Note: the PDK is modified. The flow below ran on ASAP7 with modified .lib files, in which the cells' delays, pin capacitances and power were randomly rescaled. The results are therefore not those of the original ASAP7. The other PDK files (.lef, .gds, wire RC) are unchanged.

### config.mk
export PLATFORM = asap7
export DESIGN_NAME = ones_frame_accum_flat
export DESIGN_NICKNAME = d
export VERILOG_FILES = /design/src/rtl/ones_frame_accum_if.sv /design/src/rtl/ones_frame_accum.sv /design/src/flat_wrapper.sv
export SDC_FILE = /design/constraint.sdc
export NUM_CORES = 1
export LEC_CHECK = 0
export BUFFER_PORTS_ARGS = -buffer_cell BUFx2_ASAP7_75t_R
export CORE_MARGIN = 1.2
export CORE_UTILIZATION = 44
export CORNER = TC
export DETAILED_ROUTE_END_ITERATION = 6
export GPL_ROUTABILITY_DRIVEN = 0
export PLACE_DENSITY = 0.64
export SYNTH_ARGS = -nofsm -noshare
export SYNTH_HDL_FRONTEND = slang
export SYNTH_SLANG_ARGS = --single-unit
export TC_NLDM_LIB_FILES = /design/modified/asap7sc7p5t_AO_RVT_TT_nldm_211120.lib /design/modified/asap7sc7p5t_INVBUF_RVT_TT_nldm_220122.lib /design/modified/asap7sc7p5t_OA_RVT_TT_nldm_211120.lib /design/modified/asap7sc7p5t_SIMPLE_RVT_TT_nldm_211120.lib /design/modified/asap7sc7p5t_SEQ_RVT_TT_nldm_220123.lib
### constraint.sdc
# times in ps, capacitances in fF
create_clock -name clk_i -period 280 [get_ports clk_i]
set_input_delay 42 -clock clk_i [delete_from_list [all_inputs] [get_ports clk_i]]
set_output_delay 42 -clock clk_i [all_outputs]
set_load 1 [all_outputs]
### src/rtl/ones_frame_accum_if.sv
// Handshake/data bundle for ones_frame_accum.
//   Upstream side  : valid_i, ones_i, zeros_i -> ready_o
//   Downstream side: valid_o, ones_total_o, zeros_total_o, diff_o, major_o, err_o -> ready_i
// slave modport is the accumulator's view; master is the driving/observing side.
interface ones_frame_accum_if #(
  parameter int unsigned WIDTH_I   = 8,
  parameter int unsigned FRAME_LEN = 4
);
  localparam int unsigned WIDTH_O = $clog2(WIDTH_I + 1);
  localparam int unsigned WIDTH_T = $clog2(WIDTH_I * FRAME_LEN + 1);

  logic                      valid_i;
  logic [WIDTH_O-1:0]        ones_i;
  logic [WIDTH_O-1:0]        zeros_i;
  logic                      ready_o;
  logic                      valid_o;
  logic                      ready_i;
  logic [WIDTH_T-1:0]        ones_total_o;
  logic [WIDTH_T-1:0]        zeros_total_o;
  logic signed [WIDTH_T:0]   diff_o;
  logic                      major_o;
  logic                      err_o;

  modport slave (
    input  valid_i, ones_i, zeros_i, ready_i,
    output ready_o, valid_o, ones_total_o, zeros_total_o, diff_o, major_o, err_o
  );

  modport master (
    output valid_i, ones_i, zeros_i, ready_i,
    input  ready_o, valid_o, ones_total_o, zeros_total_o, diff_o, major_o, err_o
  );
endinterface

### src/rtl/ones_frame_accum.sv
// Frame-level bit-statistics accumulator.
// Sums FRAME_LEN per-word (ones, zeros) count pairs into frame totals and
// presents totals, signed balance (ones - zeros) and a strict-majority flag
// over a valid/ready handshake. err_o is sticky until reset and flags any
// accepted pair whose counts do not add up to WIDTH_I.
// Ports:
//   clk_i  - clock, rising edge
//   rst_i  - asynchronous active-high reset
//   bus    - ones_frame_accum_if.slave (count-pair input + frame result output)
module ones_frame_accum #(
  parameter int unsigned WIDTH_I   = 8,
  parameter int unsigned FRAME_LEN = 4
) (
  input  logic                   clk_i,
  input  logic                   rst_i,
  ones_frame_accum_if.slave      bus
);
  localparam int unsigned WIDTH_O = $clog2(WIDTH_I + 1);
  localparam int unsigned WIDTH_T = $clog2(WIDTH_I * FRAME_LEN + 1);
  localparam int unsigned WIDTH_C = (FRAME_LEN > 1) ? $clog2(FRAME_LEN) : 1;
  localparam logic [WIDTH_O:0]   C_PAIR = (WIDTH_O + 1)'(WIDTH_I);
  localparam logic [WIDTH_C-1:0] C_LAST = WIDTH_C'(FRAME_LEN - 1);

  typedef enum logic {ST_ACCUM, ST_HOLD} state_t;

  state_t              r_state;
  logic                r_ready;
  logic                r_valid;
  logic                r_err;
  logic [WIDTH_C-1:0]  r_word_cnt;
  logic [WIDTH_T-1:0]  r_ones_acc;
  logic [WIDTH_T-1:0]  r_zeros_acc;
  logic [WIDTH_T-1:0]  r_ones_tot;
  logic [WIDTH_T-1:0]  r_zeros_tot;

  logic                w_accept;
  logic                w_last;
  logic                w_bad;
  logic [WIDTH_O:0]    w_pair_sum;
  logic [WIDTH_T-1:0]  w_ones_sum;
  logic [WIDTH_T-1:0]  w_zeros_sum;

  always_comb begin
    w_accept    = bus.valid_i & r_ready & (r_state == ST_ACCUM);
    w_last      = (r_word_cnt == C_LAST);
    // One extra bit so an inconsistent pair cannot wrap back to WIDTH_I.
    w_pair_sum  = {1'b0, bus.ones_i} + {1'b0, bus.zeros_i};
    w_bad       = (w_pair_sum != C_PAIR);
    w_ones_sum  = r_ones_acc  + WIDTH_T'(bus.ones_i);
    w_zeros_sum = r_zeros_acc + WIDTH_T'(bus.zeros_i);
  end

  always_ff @(posedge clk_i or posedge rst_i) begin
    if (rst_i) begin
      r_state     <= ST_ACCUM;
      r_ready     <= 1'b0;
      r_valid     <= 1'b0;
      r_err       <= 1'b0;
      r_word_cnt  <= '0;
      r_ones_acc  <= '0;
      r_zeros_acc <= '0;
      r_ones_tot  <= '0;
      r_zeros_tot <= '0;
    end else begin
      case (r_state)
        ST_ACCUM: begin
          r_ready <= 1'b1;
          if (w_accept) begin
            if (w_bad) r_err <= 1'b1;
            if (w_last) begin
              // Final word goes straight into the output registers; the
              // partial accumulators are cleared on the result handshake.
              r_ones_tot  <= w_ones_sum;
              r_zeros_tot <= w_zeros_sum;
              r_word_cnt  <= '0;
              r_state     <= ST_HOLD;
              r_ready     <= 1'b0;
              r_valid     <= 1'b1;
            end else begin
              r_ones_acc  <= w_ones_sum;
              r_zeros_acc <= w_zeros_sum;
              r_word_cnt  <= r_word_cnt + WIDTH_C'(1);
            end
          end
        end
        ST_HOLD: begin
          if (bus.ready_i) begin
            r_ones_acc  <= '0;
            r_zeros_acc <= '0;
            r_state     <= ST_ACCUM;
            r_valid     <= 1'b0;
            r_ready     <= 1'b1;
          end
        end
        default: r_state <= ST_ACCUM;
      endcase
    end
  end

  assign bus.ready_o       = r_ready;
  assign bus.valid_o       = r_valid;
  assign bus.ones_total_o  = r_ones_tot;
  assign bus.zeros_total_o = r_zeros_tot;
  assign bus.diff_o        = $signed({1'b0, r_ones_tot}) - $signed({1'b0, r_zeros_tot});
  assign bus.major_o       = (r_ones_tot > r_zeros_tot);
  assign bus.err_o         = r_err;
endmodule

### src/flat_wrapper.sv
// flat-port wrapper written by rule: the top's interface ports become plain ports
module ones_frame_accum_flat 
#(
  parameter int unsigned WIDTH_I   = 8,
  parameter int unsigned FRAME_LEN = 4
)
  (clk_i, rst_i, bus_valid_i, bus_ones_i, bus_zeros_i, bus_ready_i, bus_ready_o, bus_valid_o, bus_ones_total_o, bus_zeros_total_o, bus_diff_o, bus_major_o, bus_err_o);
  ones_frame_accum_if #(.WIDTH_I(WIDTH_I), .FRAME_LEN(FRAME_LEN)) bus_i ();
  input  logic clk_i;
  input  logic rst_i;
  input wire logic [$bits(bus_i.valid_i)-1:0] bus_valid_i;
  input wire logic [$bits(bus_i.ones_i)-1:0] bus_ones_i;
  input wire logic [$bits(bus_i.zeros_i)-1:0] bus_zeros_i;
  input wire logic [$bits(bus_i.ready_i)-1:0] bus_ready_i;
  output wire logic [$bits(bus_i.ready_o)-1:0] bus_ready_o;
  output wire logic [$bits(bus_i.valid_o)-1:0] bus_valid_o;
  output wire logic [$bits(bus_i.ones_total_o)-1:0] bus_ones_total_o;
  output wire logic [$bits(bus_i.zeros_total_o)-1:0] bus_zeros_total_o;
  output wire logic [$bits(bus_i.diff_o)-1:0] bus_diff_o;
  output wire logic [$bits(bus_i.major_o)-1:0] bus_major_o;
  output wire logic [$bits(bus_i.err_o)-1:0] bus_err_o;
  assign bus_i.valid_i = bus_valid_i;
  assign bus_i.ones_i = bus_ones_i;
  assign bus_i.zeros_i = bus_zeros_i;
  assign bus_i.ready_i = bus_ready_i;
  assign bus_ready_o = bus_i.ready_o;
  assign bus_valid_o = bus_i.valid_o;
  assign bus_ones_total_o = bus_i.ones_total_o;
  assign bus_zeros_total_o = bus_i.zeros_total_o;
  assign bus_diff_o = bus_i.diff_o;
  assign bus_major_o = bus_i.major_o;
  assign bus_err_o = bus_i.err_o;
  ones_frame_accum #(.WIDTH_I(WIDTH_I), .FRAME_LEN(FRAME_LEN)) u_core (.clk_i(clk_i), .rst_i(rst_i), .bus(bus_i));
endmodule
### asap7_excerpts/config.mk
# Some lines of asap7/config.mk
# A value set with ?= is a default, which the design's own settings replace.
export DONT_USE_CELLS          = *x1p*_ASAP7* *xp*_ASAP7*
export DONT_USE_CELLS          += SDF* ICG*
export IO_PLACER_H             ?= M4
export IO_PLACER_V             ?= M5
export MIN_ROUTING_LAYER       ?= M2
export MIN_CLK_ROUTING_LAYER   ?= M4
export MAX_ROUTING_LAYER       ?= M7
### asap7_excerpts/tech.lef
# Some lines of asap7/lef/asap7_tech_1x_201209.lef
LAYER M2
  TYPE ROUTING ;
  DIRECTION HORIZONTAL ;
  WIDTH 0.018 ;
  PITCH 0.045 0.036 ;
END M2
LAYER M3
  TYPE ROUTING ;
  DIRECTION VERTICAL ;
  PITCH 0.036 ;
  WIDTH 0.018 ;
END M3
LAYER M4
  TYPE ROUTING ;
  DIRECTION HORIZONTAL ;
  PITCH 0.048 ;
  WIDTH 0.024 ;
END M4
LAYER M5
  TYPE ROUTING ;
  DIRECTION VERTICAL ;
  PITCH 0.048 ;
  WIDTH 0.024 ;
END M5
LAYER M6
  TYPE ROUTING ;
  DIRECTION HORIZONTAL ;
  PITCH 0.064 ;
  WIDTH 0.032 ;
END M6
LAYER M7
  TYPE ROUTING ;
  DIRECTION VERTICAL ;
  PITCH 0.064 ;
  WIDTH 0.032 ;
  TYPE ROUTING ;
  DIRECTION VERTICAL ;
END M7
# Some lines of asap7/lef/asap7sc7p5t_28_R_1x_220121a.lef
SITE asap7sc7p5t
  CLASS CORE ;
  SIZE 0.054 BY 0.270 ;
END asap7sc7p5t
### asap7_excerpts/setRC.tcl
# Some lines of asap7/setRC.tcl
# Resistance in kohm and capacitance in fF, per um of wire. Final timing uses extracted values instead.
set_layer_rc -layer M2 -resistance 4.62311E-02 -capacitance 1.84542E-01
set_layer_rc -layer M3 -resistance 3.63251E-02 -capacitance 1.53955E-01
set_layer_rc -layer M4 -resistance 2.03083E-02 -capacitance 1.89434E-01
set_layer_rc -layer M5 -resistance 1.93005E-02 -capacitance 1.71593E-01
set_layer_rc -layer M6 -resistance 1.18619E-02 -capacitance 1.76146E-01
set_layer_rc -layer M7 -resistance 1.25311E-02 -capacitance 1.47030E-01
set_wire_rc -signal -resistance 3.23151E-02 -capacitance 1.73323E-01
set_wire_rc -clock -resistance 5.13971E-02 -capacitance 1.44549E-01
### asap7_excerpts/modified/cells.lib
/* modified .lib: these are not the original PDK's values */
/* Excerpt of the modified library that the flow read. It holds, for a selection of cell families,
   the type with the most instances after synthesis of the first run. Some cells of the worst setup
   path after layout of the first run are included. Some of that path's arcs have their delay table,
   with only the index points near the path's slews and loads. Where several tables fit an arc's
   edges, the slowest sets its delay; tables that set no delay on this path are left out. The other
   tables are samples, cut to their first index points. Units and nominal conditions, the same in
   each file, are given once. Everything else is left out. */
/* /design/modified/asap7sc7p5t_AO_RVT_TT_nldm_211120.lib (modified) */
library (asap7sc7p5t_AO_RVT_TT_nldm_211120) {
  delay_model : table_lookup;
  capacitive_load_unit (1,ff);
  leakage_power_unit : "1pW";
  time_unit : "1ps";
  voltage_unit : "1V";
  input_threshold_pct_fall : 50;
  input_threshold_pct_rise : 50;
  nom_voltage : 0.7;
  output_threshold_pct_fall : 50;
  output_threshold_pct_rise : 50;
  slew_lower_threshold_pct_fall : 10;
  slew_lower_threshold_pct_rise : 10;
  slew_upper_threshold_pct_fall : 90;
  slew_upper_threshold_pct_rise : 90;
  lu_table_template (delay_template_7x7_x1) {
    variable_1 : input_net_transition;
    variable_2 : total_output_net_capacitance;
  }
  power_lut_template (power_template_7x7_x1) {
    variable_1 : input_transition_time;
    variable_2 : total_output_net_capacitance;
  }
  cell (AO21x1_ASAP7_75t_R) {
    area : 0.08748;
    leakage_power () {
      value : 222.039;
    }
    pin (Y) {
      direction : output;
      function : "(A1 * A2) + (B)";
      timing () {
        related_pin : "A1";
        timing_sense : positive_unate;
        timing_type : combinational;
        cell_rise (delay_template_7x7_x1) {
          index_1 ("5, 10");
          index_2 ("0.72, 1.44");
          values ( \
            "10.4337, 12.4815", \
            "11.127, 13.1738" \
          );
        }
      }
      internal_power () {
        related_pin : "B";
        when : "(!A1 * !A2)";
        rise_power (power_template_7x7_x1) {
          index_1 ("5, 10, 20");
          index_2 ("0.72, 1.44");
          values ( \
            "0.0970291, 0.100921", \
            "0.0930355, 0.0967075", \
            "0.0891226, 0.0922173" \
          );
        }
      }
    }
    pin (A1) {
      direction : input;
      capacitance : 0.572706;
      rise_capacitance : 0.572706;
      fall_capacitance : 0.563903;
    }
    pin (A2) {
      direction : input;
      capacitance : 0.587121;
      rise_capacitance : 0.587121;
      fall_capacitance : 0.586698;
    }
    pin (B) {
      direction : input;
      capacitance : 0.587859;
      rise_capacitance : 0.581445;
      fall_capacitance : 0.587859;
    }
  }
}
/* /design/modified/asap7sc7p5t_INVBUF_RVT_TT_nldm_220122.lib (modified) */
library (asap7sc7p5t_INVBUF_RVT_TT_nldm_211120) {
  lu_table_template (delay_template_7x7_x1) {
    variable_1 : input_net_transition;
    variable_2 : total_output_net_capacitance;
  }
  cell (BUFx2_ASAP7_75t_R) {
    area : 0.0729;
    leakage_power () {
      value : 177.354;
    }
    pin (Y) {
      direction : output;
      function : "A";
      timing () {
        related_pin : "A";
        timing_sense : positive_unate;
        timing_type : combinational;
        cell_fall (delay_template_7x7_x1) {
          index_1 ("5, 10, 20");
          index_2 ("1.44, 2.88");
          values ( \
            "10.712, 12.4803", \
            "11.6895, 13.4703", \
            "13.8239, 15.5551" \
          );
        }
      }
    }
    pin (A) {
      direction : input;
      capacitance : 0.448794;
      rise_capacitance : 0.448794;
      fall_capacitance : 0.448753;
    }
  }
  cell (INVx1_ASAP7_75t_R) {
    area : 0.04374;
    leakage_power () {
      value : 64.4601;
    }
    pin (Y) {
      direction : output;
      function : "!A";
      timing () {
        related_pin : "A";
        timing_sense : negative_unate;
        timing_type : combinational;
        cell_fall (delay_template_7x7_x1) {
          index_1 ("5, 10, 20, 40, 80");
          index_2 ("0.72, 1.44, 2.88");
          values ( \
            "3.78326, 5.28962, 8.2392", \
            "4.8592, 6.40055, 9.34718", \
            "6.36684, 8.42581, 11.5931", \
            "8.35947, 11.2282, 15.4874", \
            "10.9352, 14.9423, 20.9139" \
          );
        }
      }
    }
    pin (A) {
      direction : input;
      capacitance : 0.526939;
      rise_capacitance : 0.526939;
      fall_capacitance : 0.5267;
    }
  }
}
/* /design/modified/asap7sc7p5t_OA_RVT_TT_nldm_211120.lib (modified) */
library (asap7sc7p5t_OA_RVT_TT_nldm_211120) {
  lu_table_template (delay_template_7x7_x1) {
    variable_1 : input_net_transition;
    variable_2 : total_output_net_capacitance;
  }
  cell (OA21x2_ASAP7_75t_R) {
    area : 0.10206;
    leakage_power () {
      value : 167.153;
    }
    pin (Y) {
      direction : output;
      function : "(A1 * B) + (A2 * B)";
      timing () {
        related_pin : "A1";
        timing_sense : positive_unate;
        timing_type : combinational;
        cell_rise (delay_template_7x7_x1) {
          index_1 ("5, 10, 20");
          index_2 ("1.44, 2.88");
          values ( \
            "14.0934, 16.5575", \
            "15.1096, 17.572", \
            "17.3214, 19.7464" \
          );
        }
      }
    }
    pin (A1) {
      direction : input;
      capacitance : 0.388279;
      rise_capacitance : 0.383001;
      fall_capacitance : 0.388279;
    }
    pin (A2) {
      direction : input;
      capacitance : 0.409424;
      rise_capacitance : 0.408747;
      fall_capacitance : 0.409424;
    }
    pin (B) {
      direction : input;
      capacitance : 0.400858;
      rise_capacitance : 0.400858;
      fall_capacitance : 0.395578;
    }
  }
}
/* /design/modified/asap7sc7p5t_SIMPLE_RVT_TT_nldm_211120.lib (modified) */
library (asap7sc7p5t_SIMPLE_RVT_TT_nldm_211120) {
  lu_table_template (delay_template_7x7_x1) {
    variable_1 : input_net_transition;
    variable_2 : total_output_net_capacitance;
  }
  power_lut_template (power_template_7x7_x1) {
    variable_1 : input_transition_time;
    variable_2 : total_output_net_capacitance;
  }
  cell (AND2x2_ASAP7_75t_R) {
    area : 0.08748;
    leakage_power () {
      value : 200.713;
    }
    pin (Y) {
      direction : output;
      function : "(A * B)";
      timing () {
        related_pin : "A";
        timing_sense : positive_unate;
        timing_type : combinational;
        cell_fall (delay_template_7x7_x1) {
          index_1 ("5, 10");
          index_2 ("1.44, 2.88, 5.76");
          values ( \
            "12.1951, 14.1056, 17.3496", \
            "13.2523, 15.2218, 18.4191" \
          );
        }
      }
    }
    pin (A) {
      direction : input;
      capacitance : 0.497826;
      rise_capacitance : 0.497826;
      fall_capacitance : 0.484206;
    }
    pin (B) {
      direction : input;
      capacitance : 0.542112;
      rise_capacitance : 0.541806;
      fall_capacitance : 0.542112;
    }
  }
  cell (MAJx2_ASAP7_75t_R) {
    area : 0.13122;
    leakage_power () {
      value : 348.055;
    }
    pin (Y) {
      direction : output;
      function : "(A * B) + (A * C) + (B * C)";
      timing () {
        related_pin : "C";
        timing_sense : positive_unate;
        timing_type : combinational;
        when : "(A * !B)";
        cell_rise (delay_template_7x7_x1) {
          index_1 ("5, 10, 20, 40, 80, 160");
          index_2 ("1.44, 2.88");
          values ( \
            "20.8788, 24.2756", \
            "22.1718, 25.5716", \
            "24.4696, 27.8493", \
            "28.3448, 31.7757", \
            "34.1124, 37.6388", \
            "42.0915, 45.8143" \
          );
        }
      }
    }
    pin (A) {
      direction : input;
      capacitance : 0.436261;
      rise_capacitance : 0.435995;
      fall_capacitance : 0.436261;
    }
    pin (B) {
      direction : input;
      capacitance : 0.823228;
      rise_capacitance : 0.816702;
      fall_capacitance : 0.823228;
    }
    pin (C) {
      direction : input;
      capacitance : 0.700077;
      rise_capacitance : 0.700077;
      fall_capacitance : 0.69947;
    }
  }
  cell (NAND2x1_ASAP7_75t_R) {
    area : 0.08748;
    leakage_power () {
      value : 114.957;
    }
    pin (Y) {
      direction : output;
      function : "(!A) + (!B)";
      timing () {
        related_pin : "A";
        timing_sense : negative_unate;
        timing_type : combinational;
        cell_rise (delay_template_7x7_x1) {
          index_1 ("5, 10");
          index_2 ("0.72, 1.44, 2.88");
          values ( \
            "8.40545, 10.8065, 15.4895", \
            "9.79493, 12.2747, 16.9421" \
          );
        }
      }
    }
    pin (A) {
      direction : input;
      capacitance : 1.02979;
      rise_capacitance : 1.02979;
      fall_capacitance : 0.99213;
    }
    pin (B) {
      direction : input;
      capacitance : 1.02994;
      rise_capacitance : 1.0284;
      fall_capacitance : 1.02994;
    }
  }
  cell (NOR2x1_ASAP7_75t_R) {
    area : 0.08748;
    leakage_power () {
      value : 71.3946;
    }
    pin (Y) {
      direction : output;
      function : "(!A * !B)";
      timing () {
        related_pin : "A";
        timing_sense : negative_unate;
        timing_type : combinational;
        cell_rise (delay_template_7x7_x1) {
          index_1 ("5, 10");
          index_2 ("0.72, 1.44");
          values ( \
            "8.54645, 11.13", \
            "9.93105, 12.535" \
          );
        }
      }
    }
    pin (A) {
      direction : input;
      capacitance : 0.86117;
      rise_capacitance : 0.828819;
      fall_capacitance : 0.86117;
    }
    pin (B) {
      direction : input;
      capacitance : 0.874775;
      rise_capacitance : 0.874775;
      fall_capacitance : 0.872651;
    }
  }
  cell (OR3x1_ASAP7_75t_R) {
    area : 0.08748;
    leakage_power () {
      value : 167.937;
    }
    pin (Y) {
      direction : output;
      function : "(A) + (B) + (C)";
      timing () {
        related_pin : "A";
        timing_sense : positive_unate;
        timing_type : combinational;
        cell_rise (delay_template_7x7_x1) {
          index_1 ("5, 10");
          index_2 ("0.72, 1.44, 2.88");
          values ( \
            "7.71673, 9.4917, 12.8648", \
            "8.68863, 10.4602, 13.8387" \
          );
        }
      }
    }
    pin (A) {
      direction : input;
      capacitance : 0.496868;
      rise_capacitance : 0.496868;
      fall_capacitance : 0.495106;
    }
    pin (B) {
      direction : input;
      capacitance : 0.464572;
      rise_capacitance : 0.455064;
      fall_capacitance : 0.464572;
    }
    pin (C) {
      direction : input;
      capacitance : 0.464812;
      rise_capacitance : 0.454417;
      fall_capacitance : 0.464812;
    }
  }
  cell (TIEHIx1_ASAP7_75t_R) {
    area : 0.04374;
    leakage_power () {
      value : 1.42924;
    }
    pin (H) {
      direction : output;
      function : "1";
    }
  }
  cell (XNOR2x2_ASAP7_75t_R) {
    area : 0.16038;
    pin (Y) {
      direction : output;
      function : "(A * B) + (!A * !B)";
      timing () {
        related_pin : "B";
        timing_sense : negative_unate;
        timing_type : combinational;
        when : "!A";
        cell_fall (delay_template_7x7_x1) {
          index_1 ("5, 10");
          index_2 ("1.44, 2.88");
          values ( \
            "21.8429, 24.1816", \
            "22.7924, 25.1095" \
          );
        }
      }
    }
    pin (A) {
      direction : input;
      capacitance : 0.729491;
      rise_capacitance : 0.726295;
      fall_capacitance : 0.729491;
    }
    pin (B) {
      direction : input;
      capacitance : 0.705261;
      rise_capacitance : 0.705261;
      fall_capacitance : 0.626827;
    }
  }
  cell (XOR2x2_ASAP7_75t_R) {
    area : 0.16038;
    leakage_power () {
      value : 232.116;
    }
    pin (Y) {
      direction : output;
      function : "(A * !B) + (!A * B)";
      internal_power () {
        related_pin : "B";
        when : "!A";
        rise_power (power_template_7x7_x1) {
          index_1 ("5, 10, 20");
          index_2 ("1.44, 2.88, 5.76");
          values ( \
            "0.20004, 0.206296, 0.214293", \
            "0.197209, 0.20381, 0.211918", \
            "0.194393, 0.200271, 0.204979" \
          );
        }
      }
    }
    pin (A) {
      direction : input;
      capacitance : 0.690628;
      rise_capacitance : 0.62936;
      fall_capacitance : 0.690628;
    }
    pin (B) {
      direction : input;
      capacitance : 0.729023;
      rise_capacitance : 0.729023;
      fall_capacitance : 0.723253;
    }
  }
}
/* /design/modified/asap7sc7p5t_SEQ_RVT_TT_nldm_220123.lib (modified) */
library (asap7sc7p5t_SEQ_RVT_TT_nldm_220123) {
  lu_table_template (delay_template_7x7) {
    variable_1 : input_net_transition;
    variable_2 : total_output_net_capacitance;
  }
  power_lut_template (passive_power_template_7x1) {
    variable_1 : input_transition_time;
  }
  cell (DFFASRHQNx1_ASAP7_75t_R) {
    area : 0.37908;
    leakage_power () {
      value : 464.574;
    }
    pin (QN) {
      direction : output;
      function : "IQN";
      timing () {
        related_pin : "CLK";
        timing_sense : non_unate;
        timing_type : rising_edge;
        cell_rise (delay_template_7x7) {
          index_1 ("10, 20");
          index_2 ("0.72, 1.44, 2.88");
          values ( \
            "29.686, 32.5895, 37.369", \
            "31.565, 34.4782, 39.2526" \
          );
        }
      }
    }
    pin (CLK) {
      direction : input;
      capacitance : 0.499931;
      rise_capacitance : 0.499931;
      fall_capacitance : 0.497984;
      internal_power () {
        when : "(!D * !RESETN * !SETN * !QN)";
        rise_power (passive_power_template_7x1) {
          index_1 ("5, 10, 20");
          values ( \
            "0.395181, 0.39088, 0.383657" \
          );
        }
      }
    }
    pin (D) {
      direction : input;
      capacitance : 0.606613;
      rise_capacitance : 0.606613;
      fall_capacitance : 0.603455;
    }
    pin (RESETN) {
      direction : input;
      capacitance : 0.798973;
      rise_capacitance : 0.798973;
      fall_capacitance : 0.79631;
    }
    pin (SETN) {
      direction : input;
      capacitance : 1.16581;
      rise_capacitance : 1.16342;
      fall_capacitance : 1.16581;
    }
    ff (IQN,IQNN) {
      clear : "!SETN";
      clocked_on : "CLK";
      next_state : "!D";
      preset : "!RESETN";
    }
  }
}
(results with the modified .lib)
Word level (Yosys, flattened, before mapping)
Index checks and enable logic that the tools add are counted.
- multiplexer cells: 20
- reduce and logical (&&, ||, !) cells: 5
- add/subtract/negate cells: 5
- order comparisons: 1
- equal/unequal tests: 6
- bitwise logic cells: 3
- operator list (cell ; count):
    6-bit two-way mux ; 5
    6-bit case mux with 2 select lines ; 2
    6-bit by 4-bit adder with 6-bit output ; 2
    3-bit AND reduction ; 4
    1-bit two-way mux ; 9
    6-bit by 6-bit subtractor with 7-bit output ; 1
    6-bit > comparator ; 1
    1-bit case mux with 2 select lines ; 3
    4-bit by 4-bit adder with 5-bit output ; 1
    5-bit by 4-bit inequality test with 1-bit output, second input constant ; 1
    2-bit by 1-bit inequality test with 1-bit output, second input constant ; 2
    2-bit inequality test, second input constant ; 2
    2-bit by 1-bit adder with 2-bit output, second input constant ; 1
    1-bit AND ; 2
    2-bit equality test, second input constant ; 1
    2-bit two-way mux ; 1
    2-bit AND reduction ; 1
    1-bit NOT ; 1
- register bits: 30
- input port bits: 12

Logic depth before layout (Yosys ltp)
Gate-level depths: netlist of the first run.
- word-level depth: 4
- gate-level depth with buffers: 8
- mapped depth without buffers: 8

Worst setup path after synthesis of the first run
OpenSTA, ideal clock, no wires.
- path kind: register -> output
- start point: register u_core.r_zeros_tot[0] (netlist: u_core.bus.zeros_total_o[0])
- end point: output bus_diff_o[5]
- stages on the path, launching flop included: 9
- data required time: 238.0 ps
- path slack: 64.3 ps
- arrival time: 173.7 ps
- cells stage by stage: DFFASRHQNx1 INVx1 AND2x2 FAx1 INVx1 FAx1 MAJx2 MAJx2 XNOR2x2
- longest elaborated chain between the ends: 1
- RTL lines (item ; line ; RTL):
    start: declaration ; ones_frame_accum.sv:34 ; logic [WIDTH_T-1:0] r_zeros_tot;
    start signal: assignment ; ones_frame_accum.sv:74 ; r_zeros_tot <= w_zeros_sum;
    6-bit by 6-bit subtractor with 7-bit output ; ones_frame_accum.sv:104 ; assign bus.diff_o = $signed({1'b0, r_ones_tot}) - $signed({1'b0, r_zeros_tot});
    end: declaration ; flat_wrapper.sv:19 ; output wire logic [$bits(bus_i.diff_o)-1:0] bus_diff_o;
Every way passes these cells.

Worst setup path after layout of the first run
Same ends and word-level chain as after synthesis.

Cells and area after synthesis of the first run, for the excerpt's cell types
- instances and area (library cell ; count ; total area (sq um)):
    INVx1 ; 31 ; 1.356
    DFFASRHQNx1 ; 30 ; 11.372
    AO21x1 ; 17 ; 1.487
    OA21x2 ; 14 ; 1.429
    NAND2x1 ; 13 ; 1.137
    BUFx2 ; 12 ; 0.875
    XOR2x2 ; 11 ; 1.764
    XNOR2x2 ; 9 ; 1.443
    MAJx2 ; 8 ; 1.050
    AND2x2 ; 6 ; 0.525
    NOR2x1 ; 6 ; 0.525
    OR3x1 ; 5 ; 0.437
    TIEHIx1 ; 1 ; 0.044
    types not in the excerpt (23) ; 57 ; 7.042
    total ; 220 ; 30.487

Worst setup path after layout of the first run, arc by arc
With extracted wires. A load is pins plus wire; the timer also models wire resistance, so a delay can differ from the table's value at that load.
- path kind: register -> output
- launch clock arrival: 27.2 ps
- arc by arc (library cell ; arc ; transitions ; input wire delay (ps) ; input transition (ps) ; load (fF) ; cell delay (ps)):
    DFFASRHQNx1 ; CLK to QN ; rise to rise ; 0.0 ; 17.1 ; 1.21 ; 33.0
    INVx1 ; A to Y ; rise to fall ; 0.0 ; 13.3 ; 1.76 ; 7.7
    AND2x2 ; A to Y ; fall to fall ; 0.1 ; 9.7 ; 1.18 ; 12.8
    FAx1 ; CI to CON ; fall to rise ; 0.1 ; 5.5 ; 1.37 ; 21.8
    INVx1 ; A to Y ; rise to fall ; 0.1 ; 40.3 ; 1.14 ; 10.0
    FAx1 ; CI to CON ; fall to rise ; 0.1 ; 10.9 ; 1.57 ; 24.7
    MAJx2 ; C to Y ; rise to rise ; 0.1 ; 43.6 ; 0.80 ; 27.3
    MAJx2 ; C to Y ; rise to rise ; 0.1 ; 9.2 ; 0.74 ; 20.3
    XNOR2x2 ; B to Y ; rise to fall ; 0.1 ; 9.0 ; 0.47 ; 21.0
    BUFx2 ; A to Y ; fall to fall ; 0.0 ; 5.5 ; 1.16 ; 10.4
- arrival time: 216.9 ps
- data required time: 238.0 ps
- path slack: 21.1 ps

(results with the modified .lib)
==> flow_metrics.env, run 1 <==
export IMPL_yosysMostFrequentCell="INVx1"
export IMPL_critPathLaunchType="flop"
export IMPL_grt_pass1_vias=1791
export IMPL_setup_ws_ps=21.1
export IMPL_synthCells=220
export IMPL_drc=0
export IMPL_yosys_area_share_simple_pct=13.5
export IMPL_ys_types=36
export IMPL_crit_chain="INVx1 > AND2x2 > FAx1 > INVx1 > FAx1 > MAJx2 > MAJx2 > XNOR2x2 > BUFx2"
export IMPL_drtAntennaViolNets=0
export IMPL_path_class="flop to output port"
export IMPL_grt_pass1_wl_um=833
export IMPL_critPathArrivalTime_ps=217
export IMPL_synth_common_cells="31 x INVx1, 30 x DFFASRHQNx1, 17 x AO21x1"
export IMPL_yosysSeqAreaShare_pct=37.3
export IMPL_hp_class="input pin to flop"
export IMPL_finalClockSkew_ps=2.77
export IMPL_cts_resized=0
export IMPL_finalCritPeriodShare_pct=92.5
export IMPL_fp_row_count=30
export IMPL_combPwrFrac_pct=57.8
export IMPL_synthTopCellsByArea="DFFASRHQNx1 37%, XOR2x2 5.8%, AO21x1 4.9%"
export IMPL_ys_ff_latch=30
export IMPL_synth_compound_area_share_pct=19.0
export IMPL_dp_hpwl_um=395
export IMPL_cap_violations=0
export IMPL_drt_pass1_iterations=3
export IMPL_yosysTopAreaCellShare_pct=37.3
export IMPL_grt_overflow_total=0
export IMPL_power_internal_w=0.000720
export IMPL_period_needed_ps=259
export IMPL_numPortBuffers=34
export IMPL_p_per_area_mw_per_mm2=30300
export IMPL_synth_area_um2=30.5
export IMPL_syn_area_per_cell_um2=0.139
export IMPL_die_w_um=10.7
export IMPL_worstMarginPinSlew_ps=171
export IMPL_final_hold_violation_count=0
export IMPL_yosys_warnings=1
export IMPL_p_leak_nw=29.8
export IMPL_diodes=0
export IMPL_clock_fmax_mhz=3860
export IMPL_p_sw_w=0.000340
export IMPL_slew_limit_headroom_pct=46.4
export IMPL_cts_setup_buffers=0
export IMPL_cp_max_fo=3
export IMPL_grt_usage_pct=5.63
export IMPL_dieArea_um2=115
export IMPL_path_clk_slew_ps=17
export IMPL_drtIter0Drc=63
export IMPL_cp_end_kind="output port"
export IMPL_synth_top_flop_cell="DFFASRHQNx1"
export IMPL_wl_um=495
export IMPL_nets=289
export IMPL_final_max_slew_viol_count=0
export IMPL_clk_latency_ps=28
export IMPL_drive_gt1_share_pct=37.6
export IMPL_outcome="finished clean"
export IMPL_grt_max_degree=31
export IMPL_root_buffer="BUFx2"
export IMPL_crit_path_max_incr_delay_ps=33
export IMPL_numCtsBuffers=5
export IMPL_wl_per_cell_um=1.50
export IMPL_rsz0062_at_grt="no"
export IMPL_via_count=1947
export IMPL_ios=35
export IMPL_synth_top_area_cell="DFFASRHQNx1"
export IMPL_num_fill_cells=389
export IMPL_ctsHoldBuffers=0
export IMPL_tns_ps=0
export IMPL_synthAdderAreaFrac_pct=7.46
export IMPL_cp_slowest_cell="DFFASRHQNx1"
export IMPL_seqPwrFrac_pct=35.6
export IMPL_cts_tree="built"
export IMPL_htree_levels=2
export IMPL_setup_violations=0
export IMPL_dieHeight_um=10.7
export IMPL_async_flop_share_pct=100
export IMPL_p_clk_share_pct=6.7
export IMPL_vias_per_cell=5.88
export IMPL_synth_comb_area_leader="compound AO/OA/AOI/OAI gates"
export IMPL_core_area_um2=66.9
export IMPL_clock_sinks=30
export IMPL_area_delta_synth_final_pct=14.5
export IMPL_netSwitchingFraction_pct=32.1
export IMPL_cp_data_required_time_ps=238
export IMPL_cts_path_max_buffers=2
export IMPL_start_util_pct=45.6
export IMPL_dp_slack_ps=50.4
export IMPL_synth_xor_area_share_pct=11.7
export IMPL_ir_drop_mv=5.59
[registers in the layout (all words and copies together), names as in the netlist]
signal and count:
u_core.bus.ones_total_o 6, u_core.bus.zeros_total_o 6, u_core.r_ones_acc 6, u_core.r_zeros_acc 6
u_core.r_word_cnt 2, u_core.bus.err_o 1, u_core.bus.ready_o 1, u_core.bus.valid_o 1
u_core.r_state 1
[logic make-up (layout without fill, tap and decap cells)]
| logic type | after synthesis | after routing |
|---|---|---|
| simple gates | 45 | 45 |
| xor+xnor | 22 | 22 |
| buf+inv | 54 | 76 |
| flops | 30 | 30 |
| fa+ha+maj | 14 | 14 |
| compound gates | 54 | 54 |
| other cells | 1 | 30 |
[layout by cell type, fill, tap and decap left out, types with 5 or more instances in the layout]
cell type    synthesis  layout
AND2x2               6       6
AND3x1               6       6
AO21x1              17      17
BUFx2               12      39
DFFASRHQNx1         30      30
FAx1                 6       6
INVx1               31      31
MAJx2                8       8
NAND2x1             13      13
NOR2x1               6       6
OA21x2              14      14
OAI21x1              8       8
OR3x1                5       5
TIEHIx1              1      30
XNOR2x2              9       9
XOR2x2              11      11
[worst max-delay path, delay by kind of cell, from the launching register on]
| kind | cells | cell delay (ps) |
|---|---|---|
| xor gates and xnor gates | 1 | 21 |
| and+or+nand+nor | 1 | 13 |
| DFF | 1 | 33 |
| buffers and inverters | 3 | 28 |
| adders and majority gates | 4 | 94 |
[stage by stage]
stage / cells / power, W / instance area, um2 / util [%] / hold WS, ps
floorplan: 249 / 0.000931 / 31.8 / - / 35.2
global placement: 324 / 0.000997 / 34.3 / 51.3 / 37.4
detailed placement: 324 / 0.00100 / 34.3 / 51.3 / 38.0
CTS: 331 / 0.00107 / 34.9 / 52.2 / 23.0
global route: 331 / 0.00111 / 34.9 / 52.2 / 21.7
finish: 331 / 0.00106 / 34.9 / 52.2 / 23.7
[metal layers]
metal  GRT usage [%]  wire (um)  up-vias
M5              1.45         10        0
M4              2.22         38       10
M6                 0          0        0
M3              10.1        219       86
M2              14.0        227     1078
M1                 -          -      773
M7                 0          0        -
[power groups by stage]
stage | Combinational, W | Clock [W] | Sequential [W]
after floorplan | 0.000560 | 0 | 0.000371
after global placement | 0.000616 | 0 | 0.000381
after detailed placement | 0.000618 | 0 | 0.000382
after CTS | 0.000619 | 0.0000726 | 0.000377
after global routing | 0.000648 | 0.0000767 | 0.000384
final | 0.000612 | 0.0000707 | 0.000377
[final timing paths]
kind,startpoint,end,cells after the start,slack [ps]
worst min register to register,u_core.r_state,u_core.r_state,1,38
worst max-delay path,u_core.bus.zeros_total_o[0],bus_diff_o[5],9,21
max in group asynchronous,rst_i,u_core.r_ones_acc[4],2,191
worst min-delay path,bus_ready_i,u_core.r_state,2,24
min in group asynchronous,rst_i,u_core.bus.ready_o,2,62
worst max register to register,u_core.r_zeros_acc[0],u_core.bus.zeros_total_o[4],7,91
[area by class of cell]
type                    count  area (um2)  share of cell area, %
clock buffers               6       0.510                   1.46
repair buffers             34        2.48                   7.10
clock inverters             1      0.0875                  0.251
inverters                  35        1.66                   4.76
well taps                  60        1.75                   5.01
tie cells                  30        1.31                   3.76
flip-flops and latches     30        11.4                   32.6
multi-input cells         135        15.7                   45.1
Power figures use the tool's default switching activity.
==> inputs of run 2 (changes only) <==
==> constraint.sdc (replaced) <==
# times in ps, capacitances in fF
create_clock -name clk_i -period 270 [get_ports clk_i]
set_input_delay 40.5 -clock clk_i [delete_from_list [all_inputs] [get_ports clk_i]]
set_output_delay 40.5 -clock clk_i [all_outputs]
set_load 10 [all_outputs]
(results with the modified .lib)
==> flow_metrics.env, run 2 (synthesized netlist as in run 1, its figures left out) <==
export IMPL_dp_hpwl_um=396
export IMPL_grt_pass1_wl_um=841
export IMPL_ios=35
export IMPL_finalCritPeriodShare_pct=97.3
export IMPL_dieArea_um2=115
export IMPL_drc=0
export IMPL_core_area_um2=66.9
export IMPL_min_from="bus_ready_i"
export IMPL_stdcell_count=336
export IMPL_clock_sinks=30
export IMPL_wl_per_cell_um=1.54
export IMPL_drtIter0Drc=33
export IMPL_drive_gt1_share_pct=39.1
export IMPL_outcome="finished clean"
export IMPL_clk_latency_ps=28
export IMPL_numPortBuffers=34
export IMPL_hp_class="input pin to flop"
export IMPL_rr_worst_depth=7
export IMPL_setup_violations=0
export IMPL_critPathArrivalTime_ps=222
export IMPL_whs_ps=22.2
export IMPL_final_max_slew_viol_count=0
export IMPL_area_delta_synth_final_pct=16.5
export IMPL_final_cell_mix="38 x BUFx2, 30 x INVx1, 30 x DFFASRHQNx1, 30 x TIEHIx1, 17 x AO21x1"
export IMPL_dieHeight_um=10.7
export IMPL_cts_tree="built"
export IMPL_regArea_um2=11.4
export IMPL_drtAntennaViolNets=0
export IMPL_start_util_pct=45.6
export IMPL_root_buffer="BUFx2"
export IMPL_period_needed_ps=263
export IMPL_reg2reg_from="u_core.r_zeros_acc[0]"
export IMPL_grt_pass1_vias=1907
export IMPL_wl_um=519
export IMPL_num_fill_cells=381
export IMPL_finalClockSkew_ps=2.87
export IMPL_dp_cells=325
export IMPL_crit_path_start="u_core.bus.zeros_total_o[0]"
export IMPL_cp_max_fo=3
export IMPL_critPathLaunchType="flop"
export IMPL_clock_fmax_mhz=3810
export IMPL_final_hold_violation_count=0
export IMPL_via_count=2042
export IMPL_grt_max_degree=31
export IMPL_path_class="flop to output port"
export IMPL_cp_end_kind="output port"
export IMPL_drt_pass1_iterations=2
export IMPL_grt_overflow_total=0
export IMPL_diodes=0
export IMPL_path_clk_slew_ps=17
export IMPL_r2r_setup_slack_ps=80
export IMPL_worstMarginPinSlew_ps=126
export IMPL_final_common_cell="BUFx2"
export IMPL_slew_limit_headroom_pct=60.5
export IMPL_cp_data_required_time_ps=230
export IMPL_rr_endpoint="u_core.bus.zeros_total_o[4]"
export IMPL_nets=293
export IMPL_vias_per_cell=6.08
export IMPL_ctsHoldBuffers=0
export IMPL_grt_usage_pct=5.73
export IMPL_endpoint="bus_diff_o[5]"
export IMPL_die_w_um=10.7
export IMPL_cap_violations=0
export IMPL_multi_input_area_um2=15.8
export IMPL_fp_row_count=30
export IMPL_cts_path_max_buffers=2
export IMPL_htree_levels=2
export IMPL_numCtsBuffers=5
-- run 2: changes by cell type in the layout (fill, tap and decap cells not counted), sizes merged --
cell  delta
BUF      +4
INV      +1
-- run 2: final cells by class --
class                   instances  share of cell area [%]
tie cells                      30                    3.70
clock inverters                 2                   0.329
multi-input cells             135                    44.5
repair buffers                 38                    8.17
flip-flops and latches         30                    32.0
inverters                      35                    4.89
clock buffers                   6                    1.44
well taps                      60                    4.93
-- run 2: per-layer routing --
metal / part of all wire (%) / routed length [um] / track usage (%) / up-vias
M7: 0 / 0 / 0 / -
M6: 0 / 0 / 0 / 0
M5: 3.3 / 17 / 2.16 / 0
M4: 7.1 / 37 / 2.04 / 18
M3: 45 / 232 / 10.8 / 99
M2: 45 / 232 / 13.1 / 1143
M1: - / - / - / 782
-- run 2: timing repair --
| item | 4_1_cts | 5_1_grt |
|---|---|---|
| pin swaps | 1 | 3 |
| setup buffers | 1 | 2 |
| resized for setup | 0 | 3 |
| setup endpoints to repair | 1 | 1 |
-- run 2: worst min path at each step --
stage,to,slack (ps),cells past startpoint
after floorplan,u_core.r_state,35,1
after global placement,u_core.r_state,38,1
after detailed placement,u_core.r_state,37,1
after CTS,u_core.r_state,22,2
after global routing,u_core.r_state,21,2
final,u_core.r_state,22,2
-- run 2: worst max-delay path, stage by stage (launching register included) --
cell and delay [ps]:
DFFASRHQNx1 38, INVx4 6, AND2x4 10, FAx1 22, INVx1 12, FAx1 24, MAJx2 27, MAJx2 20
XNOR2x2 22, BUFx6f 12
-- run 2: through the flow --
stage          area (um2)  worst slack (ps)  TNS [ps]  utilization [%]
6_report             35.5              7.39         0             53.1
5_1_grt              35.5             -1.54     -1.54             53.1
4_1_cts              35.3              1.71         0             52.7
3_5_place_dp         34.5              29.2         0             51.6
3_3_place_gp         34.5              28.7         0             51.6
2_1_floorplan        31.9             -53.3     -77.1                -
Power of run 2 is not shown: default switching activity piles up to over one toggle a cycle in this logic, so the estimate is an artifact.
